This run uses the IHP SG13G2 PDK with a modified .lib file. The gates' delay, capacitance and power values were changed, so the results differ from those of the original IHP SG13G2. The other PDK files (.lef, .gds, wire RC) are unchanged.

## src/rtl/multi_byte_rx_pkg.sv

```systemverilog
// Shared UART word-assembly definitions: FSM state type and the helpers that
// derive byte-count and counter widths from the word width and timeout.
package multi_byte_rx_pkg;

  typedef enum logic {
    IDLE    = 1'b0,
    COLLECT = 1'b1
  } rx_state_t;

  function automatic int clog2_min1(input int value);
    return (value <= 2) ? 1 : $clog2(value);
  endfunction

  function automatic int nbytes_f(input int data_width);
    return data_width / 8;
  endfunction

  function automatic int bcnt_w_f(input int data_width);
    return clog2_min1(data_width / 8);
  endfunction

  function automatic int tcnt_w_f(input int timeout_cycles);
    return clog2_min1(timeout_cycles);
  endfunction

endpackage

```

## src/rtl/multi_byte_rx_timeout_cnt.sv

```systemverilog
// Clearable, enabled inter-byte gap counter with a single-cycle expiry flag.
module rx_timeout_cnt #(
  parameter int LIMIT = 1000,
  parameter int W     = 10
) (
  input  logic clk,
  input  logic rstn,
  input  logic clr,
  input  logic en,
  output logic expired
);

  logic [W-1:0] count_reg;

  always_ff @(posedge clk or negedge rstn) begin
    if (!rstn) begin
      count_reg <= '0;
    end else if (clr) begin
      count_reg <= '0;
    end else if (en) begin
      count_reg <= count_reg + 1'b1;
    end
  end

  // Raised in the cycle whose increment takes the count onto LIMIT-1.
  assign expired = en && !clr && (count_reg == W'(LIMIT - 2));

endmodule

```

## src/rtl/multi_byte_rx.sv

```systemverilog
// Packs NBYTES consecutive received bytes into one word; partial words are
// dropped on an inter-byte timeout or a framing error.
module multi_byte_rx
  import multi_byte_rx_pkg::*;
#(
  parameter int DATA_WIDTH     = 32,
  parameter bit MSB_1st        = 1'b1,
  parameter int TIMEOUT_CYCLES = 1_000_000
) (
  input  logic                  clk,
  input  logic                  rstn,
  input  logic                  rx_done,
  input  logic [7:0]            rx_byte,
  input  logic                  rx_frame_err,
  output logic [DATA_WIDTH-1:0] multi_byte_data_out,
  output logic                  multi_byte_rx_done,
  output logic                  rx_busy,
  output logic                  rx_err
);

  localparam int NBYTES = nbytes_f(DATA_WIDTH);
  localparam int BCNT_W = bcnt_w_f(DATA_WIDTH);
  localparam int TCNT_W = tcnt_w_f(TIMEOUT_CYCLES);
  localparam logic [BCNT_W-1:0] LAST_IDX = BCNT_W'(NBYTES - 1);

  rx_state_t             state_reg, state_next;
  logic [BCNT_W-1:0]     bcnt_reg, bcnt_next;
  logic [DATA_WIDTH-1:0] asm_reg, asm_next;
  logic [DATA_WIDTH-1:0] data_reg;
  logic                  done_reg, done_next;
  logic                  err_reg, err_next;
  logic                  busy_reg;
  logic                  load_word;
  logic                  accept, abort, expired;

  assign accept = rx_done && !rx_frame_err;
  assign abort  = rx_done && rx_frame_err;

  rx_timeout_cnt #(
    .LIMIT (TIMEOUT_CYCLES),
    .W     (TCNT_W)
  ) u_tcnt (
    .clk     (clk),
    .rstn    (rstn),
    .clr     (rx_done || (state_reg == IDLE)),
    .en      (state_reg == COLLECT),
    .expired (expired)
  );

  // Each byte lane of the word knows which arrival index it captures.
  generate
    for (genvar gi = 0; gi < NBYTES; gi++) begin : g_lane
      localparam int K = MSB_1st ? (NBYTES - 1 - gi) : gi;
      assign asm_next[8*gi +: 8] = (accept && (bcnt_reg == BCNT_W'(K)))
                                   ? rx_byte : asm_reg[8*gi +: 8];
    end
  endgenerate

  always_comb begin
    state_next = state_reg;
    bcnt_next  = bcnt_reg;
    done_next  = 1'b0;
    err_next   = 1'b0;
    load_word  = 1'b0;
    case (state_reg)
      IDLE: begin
        if (abort) begin
          err_next = 1'b1;
        end else if (accept) begin
          state_next = COLLECT;
          bcnt_next  = BCNT_W'(1);
        end
      end
      COLLECT: begin
        if (abort) begin
          err_next   = 1'b1;
          state_next = IDLE;
          bcnt_next  = '0;
        end else if (accept) begin
          if (bcnt_reg == LAST_IDX) begin
            load_word  = 1'b1;
            done_next  = 1'b1;
            state_next = IDLE;
            bcnt_next  = '0;
          end else begin
            bcnt_next = bcnt_reg + 1'b1;
          end
        end else if (expired) begin
          err_next   = 1'b1;
          state_next = IDLE;
          bcnt_next  = '0;
        end
      end
      default: begin
        state_next = IDLE;
        bcnt_next  = '0;
      end
    endcase
  end

  always_ff @(posedge clk or negedge rstn) begin
    if (!rstn) begin
      state_reg <= IDLE;
      bcnt_reg  <= '0;
      asm_reg   <= '0;
      data_reg  <= '0;
      done_reg  <= 1'b0;
      err_reg   <= 1'b0;
      busy_reg  <= 1'b0;
    end else begin
      state_reg <= state_next;
      bcnt_reg  <= bcnt_next;
      // Leaving COLLECT for any reason empties the assembly register.
      asm_reg   <= (state_next == IDLE) ? '0 : asm_next;
      if (load_word) begin
        data_reg <= asm_next;
      end
      done_reg  <= done_next;
      err_reg   <= err_next;
      busy_reg  <= (state_next == COLLECT);
    end
  end

  assign multi_byte_data_out = data_reg;
  assign multi_byte_rx_done  = done_reg;
  assign rx_busy             = busy_reg;
  assign rx_err              = err_reg;

endmodule
```

## config.mk

```make
export PLATFORM = ihp-sg13g2
export DESIGN_NAME = multi_byte_rx
export DESIGN_NICKNAME = d
export VERILOG_FILES = /design/src/rtl/multi_byte_rx_pkg.sv /design/src/rtl/multi_byte_rx_timeout_cnt.sv /design/src/rtl/multi_byte_rx.sv
export SDC_FILE = /design/constraint.sdc
export NUM_CORES = 1
export LEC_CHECK = 0
export ABC_AREA = 1
export BUFFER_PORTS_ARGS = -buffer_cell sg13g2_buf_2
export CAP_MARGIN = 15
export CELL_PAD_IN_SITES_DETAIL_PLACEMENT = 1
export CELL_PAD_IN_SITES_GLOBAL_PLACEMENT = 1
export CORE_MARGIN = 20
export CORE_UTILIZATION = 33
export CTS_CLUSTER_DIAMETER = 80
export DETAILED_ROUTE_END_ITERATION = 10
export LIB_FILES = /design/modified/sg13g2_stdcell_typ_1p20V_25C.lib
export PLACE_DENSITY = 0.71
export REMOVE_ABC_BUFFERS = 1
export SETUP_SLACK_MARGIN = 0.5
export SYNTH_ARGS = -nofsm -noshare
export SYNTH_HDL_FRONTEND = slang
export SYNTH_HIERARCHICAL = 1
export SYNTH_SLANG_ARGS = --single-unit
```

## constraint.sdc

```tcl
create_clock -name clk -period 1.95 [get_ports clk]
set_input_delay 0.4875 -clock clk [delete_from_list [all_inputs] [get_ports clk]]
set_output_delay 0.4875 -clock clk [all_outputs]
set_load 0.005 [all_outputs]
```

## ihp-sg13g2_excerpts/config.mk

```make
# Some lines of ihp-sg13g2/config.mk
# A value set with ?= is a default, which the design's own settings replace.
export DONT_USE_CELLS += \
sg13g2_lgcp_1 \
sg13g2_sighold \
sg13g2_slgcp_1 \
sg13g2_dfrbp_2
export CORE_MARGIN ?= 17.5
export PLACE_DENSITY ?= 0.65
export MIN_ROUTING_LAYER    ?= Metal2
export MAX_ROUTING_LAYER    ?= Metal5
```

## ihp-sg13g2_excerpts/tech.lef

```lef
# Some lines of ihp-sg13g2/lef/sg13g2_tech.lef
LAYER Metal1
  TYPE ROUTING ;
  DIRECTION HORIZONTAL ;
  PITCH 0.42 ;
  WIDTH 0.16 ;
END Metal1
LAYER Metal2
  TYPE ROUTING ;
  DIRECTION VERTICAL ;
  PITCH 0.48 ;
  WIDTH 0.20 ;
END Metal2
LAYER Metal3
  TYPE ROUTING ;
  DIRECTION HORIZONTAL ;
  PITCH 0.42 ;
  WIDTH 0.20 ;
END Metal3
LAYER Metal4
  TYPE ROUTING ;
  DIRECTION VERTICAL ;
  PITCH 0.48 ;
  WIDTH 0.20 ;
END Metal4
LAYER Metal5
  TYPE ROUTING ;
  DIRECTION HORIZONTAL ;
  PITCH 0.42 ;
  WIDTH 0.20 ;
END Metal5
# Some lines of ihp-sg13g2/lef/sg13g2_stdcell.lef
SITE CoreSite
  CLASS CORE ;
  SIZE 0.48 BY 3.78 ;
END CoreSite
```

## ihp-sg13g2_excerpts/setRC.tcl

```tcl
# Some lines of ihp-sg13g2/setRC.tcl
# Resistance in kohm and capacitance in pF, per um of wire. Final timing uses extracted values instead.
set_layer_rc -layer Metal2 -resistance 2.53519E-03 -capacitance 1.69121E-04
set_layer_rc -layer Metal3 -resistance 1.54329E-03 -capacitance 1.82832E-04
set_layer_rc -layer Metal4 -resistance 6.31424E-04 -capacitance 1.66454E-04
set_layer_rc -layer Metal5 -resistance 6.84051E-04 -capacitance 8.57431E-05
set_wire_rc -signal -resistance 2.07259E-03 -capacitance 1.73072E-04
set_wire_rc -clock -resistance 2.48603E-03 -capacitance 1.44812E-04
```

## ihp-sg13g2_excerpts/modified/cells.lib

```liberty
/* Modified .lib (not the original IHP SG13G2 values) */
/* An excerpt, not the whole library; the values are the modified ones that the flow read. Cells:
   for some kinds of gate, the type with the most total area after synthesis of run 1. It also
   covers part of the worst setup path after synthesis of run 1. Some of that path's arcs have their
   delay table, with only the index points near the path's slews and loads. The other tables are
   samples, cut to their first index points. Everything else is left out. */
/* /design/modified/sg13g2_stdcell_typ_1p20V_25C.lib (modified) */
library (sg13g2_stdcell_typ_1p20V_25C) {
  delay_model : table_lookup;
  capacitive_load_unit (1,pf);
  leakage_power_unit : "1pW";
  time_unit : "1ns";
  voltage_unit : "1V";
  nom_voltage : 1.2;
  power_lut_template (POWER_7x7ds1) {
    variable_1 : input_transition_time;
    variable_2 : total_output_net_capacitance;
  }
  lu_table_template (TIMING_DELAY_7x7ds1) {
    variable_1 : input_net_transition;
    variable_2 : total_output_net_capacitance;
  }
  power_lut_template (passive_POWER_7x1ds1) {
    variable_1 : input_transition_time;
  }
  cell (sg13g2_a21oi_1) {
    area : 9.072;
    cell_leakage_power : 145.386;
    pin (Y) {
      direction : "output";
      function : "!((A1*A2)+B1)";
      timing () {
        related_pin : "A1";
        timing_sense : negative_unate;
        timing_type : combinational;
        cell_rise (TIMING_DELAY_7x7ds1) {
          index_1 ("0.0186, 0.0966");
          index_2 ("0.001, 0.0234");
          values ( \
            "0.0661434, 0.251971", \
            "0.102433, 0.297738" \
          );
        }
      }
    }
    pin (A1) {
      direction : "input";
      capacitance : 0.00265225;
    }
    pin (A2) {
      direction : "input";
      capacitance : 0.00268355;
    }
    pin (B1) {
      direction : "input";
      capacitance : 0.0025329;
    }
  }
  cell (sg13g2_and3_1) {
    area : 12.7008;
    cell_leakage_power : 203.86;
    pin (X) {
      direction : "output";
      function : "(A*B*C)";
      timing () {
        related_pin : "A";
        timing_sense : positive_unate;
        timing_type : combinational;
        cell_rise (TIMING_DELAY_7x7ds1) {
          index_1 ("0.0186, 0.0966, 0.174");
          index_2 ("0.001, 0.0234");
          values ( \
            "0.0899004, 0.165508", \
            "0.1217, 0.197818", \
            "0.144849, 0.222502" \
          );
        }
      }
    }
    pin (A) {
      direction : "input";
      capacitance : 0.00261179;
    }
    pin (B) {
      direction : "input";
      capacitance : 0.00258984;
    }
    pin (C) {
      direction : "input";
      capacitance : 0.00259815;
    }
  }
  cell (sg13g2_buf_8) {
    area : 23.5872;
    cell_leakage_power : 1087.52;
    pin (X) {
      direction : "output";
      function : "A";
      timing () {
        related_pin : "A";
        timing_sense : positive_unate;
        timing_type : combinational;
        cell_rise (TIMING_DELAY_7x7ds1) {
          index_1 ("0.0186, 0.0966, 0.174");
          index_2 ("0.001, 0.1872, 0.312");
          values ( \
            "0.0804534, 0.185344, 0.248512", \
            "0.134897, 0.241481, 0.304435", \
            "0.170317, 0.279729, 0.342547" \
          );
        }
      }
    }
    pin (A) {
      direction : "input";
      capacitance : 0.00753789;
    }
  }
  cell (sg13g2_dfrbpq_1) {
    area : 48.9888;
    cell_leakage_power : 694.302;
    pin (Q) {
      direction : "output";
      function : "IQ";
      timing () {
        related_pin : "CLK";
        timing_sense : non_unate;
        timing_type : rising_edge;
        cell_rise (TIMING_DELAY_7x7ds1) {
          index_1 ("0.0186, 0.0966, 0.174");
          index_2 ("0.001, 0.0234");
          values ( \
            "0.162564, 0.230418", \
            "0.201638, 0.27009", \
            "0.228334, 0.29666" \
          );
        }
      }
    }
    pin (CLK) {
      direction : "input";
      capacitance : 0.00276968;
      internal_power () {
        rise_power (passive_POWER_7x1ds1) {
          index_1 ("0.0186, 0.0966");
          values ( \
            "0.0125934, 0.012153" \
          );
        }
      }
    }
    pin (D) {
      direction : "input";
      capacitance : 0.00141962;
    }
    pin (RESET_B) {
      direction : "input";
      capacitance : 0.00508666;
    }
    ff (IQ,IQN) {
      clear : "RESET_B'";
      clocked_on : "CLK";
      next_state : "D";
    }
  }
  cell (sg13g2_inv_1) {
    area : 5.4432;
    cell_leakage_power : 110.886;
    pin (Y) {
      direction : "output";
      function : "!(A)";
      timing () {
        related_pin : "A";
        timing_sense : negative_unate;
        timing_type : combinational;
        cell_fall (TIMING_DELAY_7x7ds1) {
          index_1 ("0.0186, 0.0966");
          index_2 ("0.001, 0.0234");
          values ( \
            "0.0218722, 0.079363", \
            "0.0436526, 0.129635" \
          );
        }
      }
    }
    pin (A) {
      direction : "input";
      capacitance : 0.00309685;
    }
  }
  cell (sg13g2_nand2_1) {
    area : 7.2576;
    cell_leakage_power : 194.177;
    pin (Y) {
      direction : "output";
      function : "!(A*B)";
      internal_power () {
        related_pin : "B";
        rise_power (POWER_7x7ds1) {
          index_1 ("0.0186, 0.0966, 0.174");
          index_2 ("0.001, 0.0234");
          values ( \
            "0.00262787, 0.00282663", \
            "0.00242235, 0.00264324", \
            "0.00257908, 0.00256016" \
          );
        }
      }
    }
    pin (A) {
      direction : "input";
      capacitance : 0.0023376;
    }
    pin (B) {
      direction : "input";
      capacitance : 0.00241228;
    }
  }
  cell (sg13g2_nand2_2) {
    area : 10.8864;
    pin (Y) {
      direction : "output";
      function : "!(A*B)";
      timing () {
        related_pin : "B";
        timing_sense : negative_unate;
        timing_type : combinational;
        cell_rise (TIMING_DELAY_7x7ds1) {
          index_1 ("0.0186, 0.0966");
          index_2 ("0.001, 0.0468, 0.078");
          values ( \
            "0.0280585, 0.10297, 0.152514", \
            "0.0556009, 0.152195, 0.203251" \
          );
        }
      }
    }
    pin (A) {
      direction : "input";
      capacitance : 0.00452921;
    }
    pin (B) {
      direction : "input";
      capacitance : 0.00462764;
    }
  }
  cell (sg13g2_nor2_1) {
    area : 7.2576;
    cell_leakage_power : 140.141;
    pin (Y) {
      direction : "output";
      function : "!(A+B)";
      timing () {
        related_pin : "B";
        timing_sense : negative_unate;
        timing_type : combinational;
        cell_fall (TIMING_DELAY_7x7ds1) {
          index_1 ("0.0186, 0.0966");
          index_2 ("0.001, 0.0234");
          values ( \
            "0.0210612, 0.070791", \
            "0.0414686, 0.11499" \
          );
        }
      }
      internal_power () {
        related_pin : "B";
        rise_power (POWER_7x7ds1) {
          index_1 ("0.0186, 0.0966");
          index_2 ("0.001, 0.0234");
          values ( \
            "0.00242614, 0.00287993", \
            "0.00233554, 0.00260482" \
          );
        }
      }
    }
    pin (A) {
      direction : "input";
      capacitance : 0.00285824;
    }
    pin (B) {
      direction : "input";
      capacitance : 0.00274392;
    }
  }
  cell (sg13g2_nor3_1) {
    area : 9.072;
    pin (Y) {
      direction : "output";
      function : "!(A+B+C)";
      timing () {
        related_pin : "C";
        timing_sense : negative_unate;
        timing_type : combinational;
        cell_rise (TIMING_DELAY_7x7ds1) {
          index_1 ("0.0186, 0.0966");
          index_2 ("0.001, 0.0234, 0.039");
          values ( \
            "0.0527712, 0.245667, 0.376816", \
            "0.0767309, 0.273907, 0.405571" \
          );
        }
      }
    }
    pin (A) {
      direction : "input";
      capacitance : 0.00283032;
    }
    pin (B) {
      direction : "input";
      capacitance : 0.00284092;
    }
    pin (C) {
      direction : "input";
      capacitance : 0.00272483;
    }
  }
  cell (sg13g2_o21ai_1) {
    area : 9.072;
    cell_leakage_power : 162.099;
    pin (Y) {
      direction : "output";
      function : "!((A1+A2)*B1)";
      timing () {
        related_pin : "A1";
        timing_sense : negative_unate;
        timing_type : combinational;
        cell_rise (TIMING_DELAY_7x7ds1) {
          index_1 ("0.0186, 0.0966, 0.174");
          index_2 ("0.001, 0.0234");
          values ( \
            "0.0909044, 0.304133", \
            "0.129674, 0.348204", \
            "0.154882, 0.38592" \
          );
        }
      }
    }
    pin (A1) {
      direction : "input";
      capacitance : 0.00380985;
    }
    pin (A2) {
      direction : "input";
      capacitance : 0.00377488;
    }
    pin (B1) {
      direction : "input";
      capacitance : 0.00362688;
    }
  }
}
```

Results with the modified .lib:
[The excerpt's cells in the synthesized netlist of run 1]
Instances and area
  dfrbpq_1: count 81, area 3968.1 um^2
  nor2_1: count 97, area 704.0 um^2
  nand2_1: count 54, area 391.9 um^2
  nor3_1: count 27, area 244.9 um^2
  inv_1: count 22, area 119.8 um^2
  buf_8: count 4, area 94.3 um^2
  a21oi_1: count 6, area 54.4 um^2
  nand2_2: count 4, area 43.5 um^2
  and3_1: count 1, area 12.7 um^2
  o21ai_1: count 1, area 9.1 um^2
  types not in the excerpt (12): count 132, area 1244.7 um^2
  total: count 429, area 6887.5 um^2

[Slew, load and delay along the worst setup path after synthesis of run 1]
No wires, ideal clock.
Launch
  path kind: input-to-reg
  input arrival: 0.4875 ns
Arcs
  inv_1: arc A to Y, edges fall to rise, input transition 0.0000 ns, load 0.0078 pF, arc delay 0.0371 ns
  nand2_1: arc A to Y, edges rise to fall, input transition 0.0394 ns, load 0.0074 pF, arc delay 0.0736 ns
  buf_8: arc A to X, edges fall to fall, input transition 0.0802 ns, load 0.0302 pF, arc delay 0.1480 ns
  nor4_1: arc A to Y, edges fall to rise, input transition 0.0415 ns, load 0.0025 pF, arc delay 0.1357 ns
  nand4_1: arc B to Y, edges rise to fall, input transition 0.1053 ns, load 0.0026 pF, arc delay 0.1287 ns
  nor3_1: arc C to Y, edges fall to rise, input transition 0.0909 ns, load 0.0028 pF, arc delay 0.0909 ns
  nor2_1: arc B to Y, edges rise to fall, input transition 0.0825 ns, load 0.0057 pF, arc delay 0.0524 ns
  inv_1: arc A to Y, edges fall to rise, input transition 0.0357 ns, load 0.0024 pF, arc delay 0.0319 ns
  nand2_1: arc A to Y, edges rise to fall, input transition 0.0238 ns, load 0.0057 pF, arc delay 0.0590 ns
  inv_1: arc A to Y, edges fall to rise, input transition 0.0521 ns, load 0.0028 pF, arc delay 0.0384 ns
  nor2_1: arc B to Y, edges rise to fall, input transition 0.0294 ns, load 0.0044 pF, arc delay 0.0320 ns
  nand2_2: arc B to Y, edges fall to rise, input transition 0.0348 ns, load 0.0230 pF, arc delay 0.0719 ns
  buf_8: arc A to X, edges rise to rise, input transition 0.0770 ns, load 0.0285 pF, arc delay 0.1369 ns
  inv_1: arc A to Y, edges rise to fall, input transition 0.0435 ns, load 0.0014 pF, arc delay 0.0301 ns
End of the path
  data arrival time: 1.5540 ns
  required time: 1.8283 ns
  path slack: 0.2743 ns

Results with the modified .lib:
==> impl_metrics.json, run 1 <==
{
  "status": "finished with violations",
  "violations": "max-fanout violations",
  "grt_pass1_wl_mm": 21.6,
  "ys_types": 22,
  "fp-row-count": 37,
  "portBuffers": 46,
  "die_w_microns": 184,
  "relSlewSlack_pct": 87.7,
  "post_drt_wl_per_cell_microns": 25.3,
  "dp_slack_ps": 17.3,
  "p_leak_nw": 1230,
  "synth_top_area_share_pct": 57.6,
  "layout.nets": 547,
  "final_cell_mix": "96 x nor2_1, 80 x dfrbpq_1, 63 x nor2b_1",
  "gp_congestion": 0.480,
  "wl_metal3_mm": 6.15,
  "io_pins": 47,
  "report.final.slew_viol_count": 0,
  "final_common_cell": "nor2_1",
  "grt_max_degree": 17,
  "setup-tns-final_ps": 0,
  "route.detailed.drc": 0,
  "p_clk_share_pct": 34.4,
  "ff2ff_setup_slack_ps": 480,
  "metal2_length_mm": 7.63,
  "stdcell_count": 548,
  "hold_end": "multi_byte_data_out[21]",
  "max_cap_viol_count": 0,
  "p_int_mw": 5.19,
  "synth_area_leaders": "dfrbpq_1 58%, nor2_1 10%, nor2b_1 8.6%",
  "final_area_sq_um": 8590,
  "syn_area_per_cell_sq_um": 16.1,
  "p_seq_share_pct": 52.2,
  "vias": 3077,
  "hold_viol_final": 0,
  "total_power_mw": 6.16,
  "cts_tree": "built",
  "p_sw_mw": 0.967,
  "metal4WireLength_microns": 78,
  "place_inst": 502,
  "ant_nets": 0,
  "startpoint_type": "register",
  "track_usage_pct": 5.60,
  "postCtsHoldBufs": 0,
  "routed_wl_mm": 13.9,
  "switching_share_pct": 15.7,
  "synth-seq-cells": 81,
  "drive_gt1_share_pct": 20.4,
  "crit_path_max_fanout": 8,
  "combPwrFrac_pct": 13.4,
  "synth_area_sq_um": 6890,
  "hpwl_mm": 10.2,
  "hold_path.class": "register to register",
  "crit_type": "register to register",
  "viasPerCell": 5.61,
  "clk_pin_slew_ps": 40,
  "finalClockSkew_ps": 6.18,
  "drv_fanout": 1,
  "min_from": "multi_byte_data_out[21]",
  "antenna_found_initial": 0,
  "worstSetupEndpointType": "register",
  "largest_reg_flops": 32,
  "report.final.setup_viol": 0,
  "die-height_microns": 184,
  "rsz0062_at_grt": "true",
  "layout_setup_ws_ps": 484,
  "core_sq_um": 20100,
  "start_util_pct": 34.2,
  "worstSkewPairLatency_ps": 420,
  "worst_ep_arrival_time_ps": 1770,
  "n_antenna_cell": 0,
  "hold_ws_ps": 312,
  "die_area_sq_um": 34000,
  "irDropWorstVdd_mv": 6.93,
  "timing.rr.start": "rx_busy",
  "clock_path_buffers": 2,
  "synthCells": 429,
  "critical_path_required_ps": 2250,
  "ys_warn_count": 4,
  "cts-buffers-inserted": 17,
  "tightest_slew_ps": 309,
  "hold_depth": 2,
  "drtIter0Drc": 103,
  "fin_util_pct": 42.7,
  "power.density_nw_per_um2": 717,
  "cts.sinks": 81,
  "place_area_sq_um": 7520,
  "min_period_ps": 1470,
  "ff2ff_path_depth": 12,
  "dr.pass1.iters": 4,
  "fin_crit_sh_pct": 75.2,
  "area_growth_syn_to_layout_pct": 24.7,
  "max_clock_freq_ghz": 0.682,
  "cts_root_buf": "buf_8",
  "fill_cells": 1404,
  "overflow": 0,
  "grt_pass1_vias": 3405,
  "taps": 0,
  "reg2reg_to": "asm_reg[14]",
  "yosysTopAreaCell": "dfrbpq_1",
  "synth_seq_area_share_pct": 57.6,
  "cts_htree_levels": 4
}
-- cell usage after synthesis (all sizes together) --
cell type / count
a21oi: 6
and3: 1
buf: 17
dfrbpq: 81
inv: 23
nand2: 58
nand2b: 16
nand3: 22
nand4: 2
nor2: 100
nor2b: 68
nor3: 30
nor4: 4
o21ai: 1
-- kinds of logic (layout without fill, tap and decap cells) --
logic type / count (synthesis) / in the layout / synth area share (%)
and+or+nand+nor: 301 / 301 / 36.5
DFF: 81 / 81 / 57.6
buffers and inverters: 40 / 159 / 4.93
AOI/OAI and AO/OA: 7 / 7 / 0.922
-- repair_timing --
action | CTS | global route
setup buffers | 3 | 11
resized for setup | 10 | 18
pin swaps | 2 | 8
setup endpoints to repair | 24 | 52
-- worst max-delay path, cell delays in order (launching register included) --
cell,delay [ps]
dfrbpq_2,250
nand2_2,80
nor4_2,100
nand4_1,170
nor3_1,130
nor2_1,80
inv_1,50
nand2_2,70
inv_2,40
nor2_2,30
nand2_2,140
buf_8,190
nor2b_1,40
-- routing by layer --
| layer | vias up | GRT usage [%] | share of wire (%) |
|---|---|---|---|
| Metal1 | 1635 | - | - |
| Metal2 | 1421 | 13.6 | 55 |
| Metal3 | 21 | 9.26 | 44 |
| Metal4 | 0 | 0 | 0.56 |
| Metal5 | - | 0 | 0 |
-- power by group through the flow --
stage,Sequential (mW),Clock [mW],Combinational [mW]
after floorplan,3.25,0,0.340
after global placement,3.24,0,0.802
after detailed placement,3.25,0,0.810
after CTS,3.22,2.15,0.831
after global routing,3.24,2.22,0.923
final,3.21,2.12,0.827
-- worst max path at each step --
stage,from,end,cells past startpoint
6_report,rx_busy,asm_reg[14],12
5_1_grt,rx_busy,asm_reg[15],12
4_1_cts,rx_done,asm_reg[20],14
3_5_place_dp,rx_done,asm_reg[12],14
3_3_place_gp,rx_frame_err,multi_byte_data_out[27],7
2_1_floorplan,rx_done,rx_busy,12
-- layout make-up --
cell class                      instances  area (sq um)  share of cell area, %
Clock buffer                           17           749                   8.72
Inverter                               23           140                   1.63
Sequential cell                        81          3970                   46.2
Clock inverter                         15          81.6                  0.950
Timing Repair Buffer                  104          1020                   11.9
Multi-Input combinational cell        308          2630                   30.6
Note: power is estimated with default switching activity, not from simulation.
==> run 2: changes to the inputs <==
--- a/config.mk
+++ b/config.mk
@@ -5,7 +5,7 @@
 export SDC_FILE = /design/constraint.sdc
 export NUM_CORES = 1
 export LEC_CHECK = 0
-export ABC_AREA = 1
+export ABC_AREA = 0
 export BUFFER_PORTS_ARGS = -buffer_cell sg13g2_buf_2
 export CAP_MARGIN = 15
 export CELL_PAD_IN_SITES_DETAIL_PLACEMENT = 1
@@ -15,7 +15,7 @@
 export CTS_CLUSTER_DIAMETER = 80
 export DETAILED_ROUTE_END_ITERATION = 10
 export LIB_FILES = /design/modified/sg13g2_stdcell_typ_1p20V_25C.lib
-export PLACE_DENSITY = 0.71
+export PLACE_DENSITY = 0.69
 export REMOVE_ABC_BUFFERS = 1
 export SETUP_SLACK_MARGIN = 0.5
 export SYNTH_ARGS = -nofsm -noshare
==> constraint.sdc (replaced) <==
create_clock -name clk -period 1.4 [get_ports clk]
set_input_delay 0.35 -clock clk [delete_from_list [all_inputs] [get_ports clk]]
set_output_delay 0.35 -clock clk [all_outputs]
set_load 0.005 [all_outputs]
Results with the modified .lib:
==> run 2 against run 1 <==
The flow finishes with violations (max-fanout violations, negative setup slack). Clock power grew 40%. Critical path type unchanged. Largest power group unchanged. Fmax shrank 9.1%. Via count is 4.0% higher. Hold slack worse by 120 ps. Core utilization increased by 5.6 points. Critical endpoint is now asm_reg[10]. Sequential cell count is the same. Wire length grew 12%. Combinational power fell by 20%.
==> impl_metrics.json, run 2 <==
{
  "worst_path_max_delay_cell": "buf_8",
  "crit_type": "register to register",
  "drive_gt1_share_pct": 27.7,
  "gp_congestion": 0.501,
  "synth_area_sq_um": 6860,
  "fin_util_pct": 48.3,
  "antenna_found_initial": 0,
  "die_w_microns": 184,
  "grt_pass1_wl_mm": 23.5,
  "vias": 3199,
  "taps": 0,
  "critPathTopFamily": "simple AND/OR/NAND/NOR gates",
  "reg2reg_to": "asm_reg[10]",
  "relSlewSlack_pct": 87.1,
  "die_area_sq_um": 33900,
  "synth_common_cells": "81 x dfrbpq_1, 39 x a21oi_1, 35 x o21ai_1",
  "synth.most_common_cell": "dfrbpq_1",
  "tightest_slew_ps": 324,
  "timing.rr.start": "rx_busy",
  "hold_ws_ps": 189,
  "irDropWorstVdd_mv": 19.6,
  "cts-buffers-inserted": 17,
  "ant_nets": 0,
  "syn_area_per_cell_sq_um": 19.7,
  "combPwrFrac_pct": 8.9,
  "max_cap_viol_count": 0,
  "report.final.slew_viol_count": 0,
  "start_util_pct": 34.2,
  "area_growth_syn_to_layout_pct": 41.3,
  "hold_viol_final": 0,
  "ys_types": 30,
  "startpoint_type": "register",
  "p_seq_share_pct": 51.0,
  "cts_root_buf": "buf_8",
  "ff2ff_path_depth": 11,
  "grt_max_degree": 17,
  "cts.sinks": 81,
  "dr.pass1.iters": 4,
  "cts_htree_levels": 4,
  "drv_fanout": 1,
  "crit_chain": "nor2b_2 -> inv_2 -> nand2b_1 -> nor4_2 -> nand3_1 -> nor3_2 -> inv_1 -> a22oi_1 -> buf_8 -> buf_8 -> a21oi_1",
  "drtIter0Drc": 177,
  "crit_end": "asm_reg[10]",
  "synth_seq_area_share_pct": 57.9,
  "track_usage_pct": 6.14,
  "p_clk_share_pct": 40.0,
  "clock_path_buffers": 2,
  "critPathLaunch": "rx_busy",
  "io_pins": 47,
  "crit_cells": 11,
  "max_clock_freq_ghz": 0.620,
  "final_common_cell": "buf_1",
  "violations": "max-fanout violations, negative setup slack",
  "routed_wl_mm": 15.6,
  "grt_pass1_vias": 3412,
  "portBuffers": 46,
  "layout_setup_ws_ps": -213,
  "total_power_mw": 7.40,
  "p_sw_mw": 1.11,
  "cts_tree": "built",
  "clk_pin_slew_ps": 50,
  "synth_area_leaders": "dfrbpq_1 58%, mux2_1 8.5%, a21oi_1 5.2%",
  "layout.nets": 545,
  "cpPeakStageDelay_ps": 210,
  "ys.flop_type": "dfrbpq_1",
  "viasPerCell": 5.86,
  "critical_path_required_ps": 1680,
  "power.density_nw_per_um2": 764,
  "rsz0062_at_grt": "true",
  "hpwl_mm": 10.3,
  "synth-seq-cells": 81,
  "largest_reg_flops": 32,
  "postCtsHoldBufs": 0,
  "finalClockSkew_ps": 6.87,
  "die-height_microns": 184,
  "route.detailed.drc": 0,
  "cp_common_cell": "buf_8",
  "yosysTopAreaCell": "dfrbpq_1",
  "stdcell_count": 546,
  "worst_ep_arrival_time_ps": 1890,
  "fp-row-count": 37,
  "place_inst": 442,
  "status": "finished with violations",
  "ys_warn_count": 4,
  "min_period_ps": 1610,
  "p_int_mw": 6.29,
  "crit_path_max_fanout": 5,
  "ff2ff_setup_slack_ps": -210,
  "switching_share_pct": 15.0,
  "n_antenna_cell": 0,
  "hold_path.class": "primary input to register",
  "post_drt_wl_per_cell_microns": 28.5,
  "report.final.setup_viol": 34,
  "core_sq_um": 20100,
  "p_leak_nw": 1140,
  "worstSkewPairLatency_ps": 420,
  "synth_top_area_share_pct": 57.9,
  "worstSetupEndpointType": "register",
  "critPathBufInv": 4,
  "synthCells": 348,
  "fin_crit_sh_pct": 115,
  "final_cell_mix": "107 x buf_1, 73 x dfrbpq_1, 51 x buf_2",
  "overflow": 0
}
[run 2: final cells by class]
| class | count | area (sq um) |
|---|---|---|
| clock buffer | 17 | 749 |
| timing repair buffer | 195 | 2200 |
| inverter | 18 | 99.8 |
| clock inverter | 15 | 81.6 |
| multi-input combinational | 220 | 2570 |
| fill | 1289 | 10400 |
| sequential | 81 | 3980 |
[run 2: cell families after synthesis]
kind of cell | synth area share, %
and+or+nand+nor | 13.4
DFF | 57.9
AOI/OAI and AO/OA | 10.2
buffers and inverters | 7.30
muxes | 8.47
xor gates and xnor gates | 2.75
[run 2: how the worst min path moves through the flow]
| stage | startpoint | to | slack [ps] | depth (start not counted) |
|---|---|---|---|---|
| after detailed placement | multi_byte_data_out[27] | multi_byte_data_out[27] | 320 | 1 |
| after CTS | rx_byte[7] | multi_byte_data_out[7] | 180 | 2 |
| after global routing | rx_byte[3] | multi_byte_data_out[3] | 170 | 2 |
| after floorplan | u_tcnt/count_reg[6] | u_tcnt/count_reg[6] | 300 | 2 |
| after global placement | multi_byte_data_out[29] | multi_byte_data_out[29] | 310 | 1 |
| final | rx_byte[3] | multi_byte_data_out[3] | 190 | 2 |
[run 2: per-layer routing]
metal	wire [microns]	global-route usage, %	vias up
Metal1	-	-	1668
Metal2	9370	17.2	1474
Metal3	5900	8.35	52
Metal4	284	0.0938	5
Metal5	12	0	-
[run 2: what timing repair did]
action,4_1_cts,5_1_grt
cloned,0,0
pin swaps,6,16
setup buffers,47,25
setup endpoints to repair,116,116
gates resized for setup,59,30
[run 2: power groups by stage]
stage	combinational (mW)	sequential [mW]	clock, mW
after floorplan	0.172	3.82	0
after global placement	0.429	3.82	0
after detailed placement	0.445	3.82	0
after CTS	0.578	3.77	3.00
after global routing	0.714	3.78	3.11
final	0.660	3.78	2.96
[run 2: through the flow]
step	TNS, ps	setup slack [ps]	instance area, sq um
after floorplan	-73900	-1640	6450
after CTS	-2460	-105	9320
after global routing	-10220	-361	9690
after global placement	-15500	-428	7680
after detailed placement	-19490	-561	7680
final	-5060	-213	9690
==> run 3: changes to the inputs <==
--- a/config.mk
+++ b/config.mk
@@ -10,6 +10,7 @@
 export CAP_MARGIN = 15
 export CELL_PAD_IN_SITES_DETAIL_PLACEMENT = 1
 export CELL_PAD_IN_SITES_GLOBAL_PLACEMENT = 1
+export CORE_ASPECT_RATIO = 0.75
 export CORE_MARGIN = 20
 export CORE_UTILIZATION = 33
 export CTS_CLUSTER_DIAMETER = 80
Results with the modified .lib:
==> run 3 against run 2 <==
Hold slack worse by 4.8 ps. Wire length up 4.2%. The run still ends with max-fanout violations, negative setup slack unresolved. Sequential cell count unchanged. Critical endpoint is now asm_reg[29]. Clock skew down 1.3 ps. Global-route usage up 0.31 points. Clock power about the same.
==> impl_metrics.json, run 3 (same netlist as run 2, synthesis figures left out) <==
{
  "worst_ep_arrival_time_ps": 1930,
  "min_period_ps": 1640,
  "worstSkewPairLatency_ps": 430,
  "p_int_mw": 6.30,
  "cpPeakStageDelay_ps": 250,
  "violations": "max-fanout violations, negative setup slack",
  "drtIter0Drc": 173,
  "report.final.setup_viol": 36,
  "critical_path_required_ps": 1690,
  "layout.nets": 539,
  "dp_slack_ps": -438,
  "tightest_slew_ps": 331,
  "die_area_sq_um": 34000,
  "final_area_sq_um": 9790,
  "rsz0062_at_grt": "true",
  "crit_chain": "nor2b_2 -> inv_2 -> nand2b_2 -> nor4_2 -> nand3_1 -> nor3_2 -> inv_1 -> a22oi_1 -> buf_2 -> buf_8 -> a21oi_2",
  "antenna_found_initial": 0,
  "startpoint_type": "register",
  "routed_wl_mm": 16.2,
  "cts_root_buf": "buf_8",
  "track_usage_pct": 6.45,
  "critPathTopFamily": "simple AND/OR/NAND/NOR gates",
  "p_sw_mw": 1.10,
  "report.final.slew_viol_count": 0,
  "ant_nets": 0,
  "vias": 3261,
  "crit_type": "register to register",
  "grt_pass1_wl_mm": 24.1,
  "finalClockSkew_ps": 5.58,
  "taps": 0,
  "relSlewSlack_pct": 86.8,
  "crit_path_max_fanout": 8,
  "combPwrFrac_pct": 9.0,
  "critPathBufInv": 4,
  "final_common_cell": "buf_1",
  "worstSetupEndpointType": "register",
  "area_growth_syn_to_layout_pct": 42.8,
  "hold_viol_final": 0,
  "grt_pass1_vias": 3459,
  "drive_gt1_share_pct": 31.7,
  "layout_setup_ws_ps": -241,
  "hold_path.class": "primary input to register",
  "place_area_sq_um": 7790,
  "die_w_microns": 206,
  "core_sq_um": 20100,
  "cts-buffers-inserted": 17,
  "p_clk_share_pct": 39.8,
  "fin_crit_sh_pct": 117,
  "clock_path_buffers": 2,
  "n_antenna_cell": 0,
  "overflow": 0,
  "grt_max_degree": 17,
  "io_pins": 47,
  "clk_pin_slew_ps": 40,
  "stdcell_count": 540,
  "cts_tree": "built",
  "power.density_nw_per_um2": 756,
  "cts_htree_levels": 4,
  "postCtsHoldBufs": 0,
  "viasPerCell": 6.04,
  "drv_fanout": 1,
  "p_seq_share_pct": 51.2,
  "place_inst": 447,
  "hpwl_mm": 10.6,
  "dr.pass1.iters": 4,
  "worst_path_max_delay_cell": "buf_2",
  "die-height_microns": 165,
  "fin_util_pct": 48.7,
  "portBuffers": 46,
  "max_clock_freq_ghz": 0.609,
  "status": "finished with violations",
  "irDropWorstVdd_mv": 25.2,
  "gp_congestion": 0.485,
  "start_util_pct": 34.1,
  "p_leak_nw": 1130,
  "cts.sinks": 81,
  "post_drt_wl_per_cell_microns": 30.0,
  "hold_ws_ps": 185,
  "final_cell_mix": "94 x buf_1, 65 x dfrbpq_1, 54 x buf_2",
  "switching_share_pct": 14.8,
  "max_cap_viol_count": 0,
  "largest_reg_flops": 32,
  "fp-row-count": 32,
  "route.detailed.drc": 0
}
[run 3: cell types whose count changed in the layout (fill, tap and decap cells not counted), moves of 2 or more]
cell and delta:
buf_1 -13, dfrbpq_1 -8, dfrbpq_2 +8, buf_8 +6, buf_2 +3, buf_4 -2, nor2_1 +2, nor2_2 -2
nor3_1 -2, nor3_2 +2, nor4_1 -2, nor4_2 +2
[run 3: metal layers]
| metal | up-vias | global-route usage [%] | routed length (microns) |
|---|---|---|---|
| Metal3 | 50 | 10.1 | 6970 |
| Metal4 | 0 | 0.0675 | 254 |
| Metal1 | 1658 | - | - |
| Metal5 | - | 0 | 0 |
| Metal2 | 1553 | 16.4 | 9000 |
[run 3: final cells by class]
type / instances / area (sq um)
Fill cell: 1304 / 10300
Clock buffer: 17 / 749
Timing Repair Buffer: 189 / 2250
Multi-Input combinational cell: 220 / 2610
Sequential cell: 81 / 4000
Inverter: 18 / 105
Clock inverter: 15 / 81.6
[run 3: final timing paths]
| path | end | from | cells past startpoint | slack (ps) |
|---|---|---|---|---|
| max reg2reg | asm_reg[29] | rx_busy | 11 | -240 |
| min reg2reg | multi_byte_data_out[31] | asm_reg[31] | 1 | 330 |
| min | multi_byte_data_out[5] | rx_byte[5] | 2 | 180 |
| max | asm_reg[29] | rx_busy | 11 | -240 |
| min in group asynchronous | u_tcnt/count_reg[10] | rstn | 1 | 260 |
| max in group asynchronous | multi_byte_data_out[20] | rstn | 3 | 670 |
[run 3: power by group through the flow]
stage               logic [mW]  registers, mW  clock network (mW)
floorplan                0.172           3.82                   0
global placement         0.469           3.82                   0
detailed placement       0.479           3.83                   0
CTS                      0.613           3.78                2.97
global route             0.715           3.80                3.08
finish                   0.664           3.79                2.95
[run 3: timing repair]
| item | CTS | global route |
|---|---|---|
| pin swaps | 20 | 15 |
| gates resized for setup | 80 | 29 |
| setup buffers | 45 | 16 |
| gates cloned | 0 | 0 |
| endpoints found under the setup margin | 116 | 116 |
[run 3: through the flow]
| stage | TNS [ps] | total power, mW |
|---|---|---|
| finish | -6220 | 7.40 |
| global placement | -18340 | 4.29 |
| detailed placement | -19850 | 4.31 |
| global route | -10180 | 7.59 |
| CTS | -3070 | 7.37 |
| floorplan | -73900 | 4.00 |
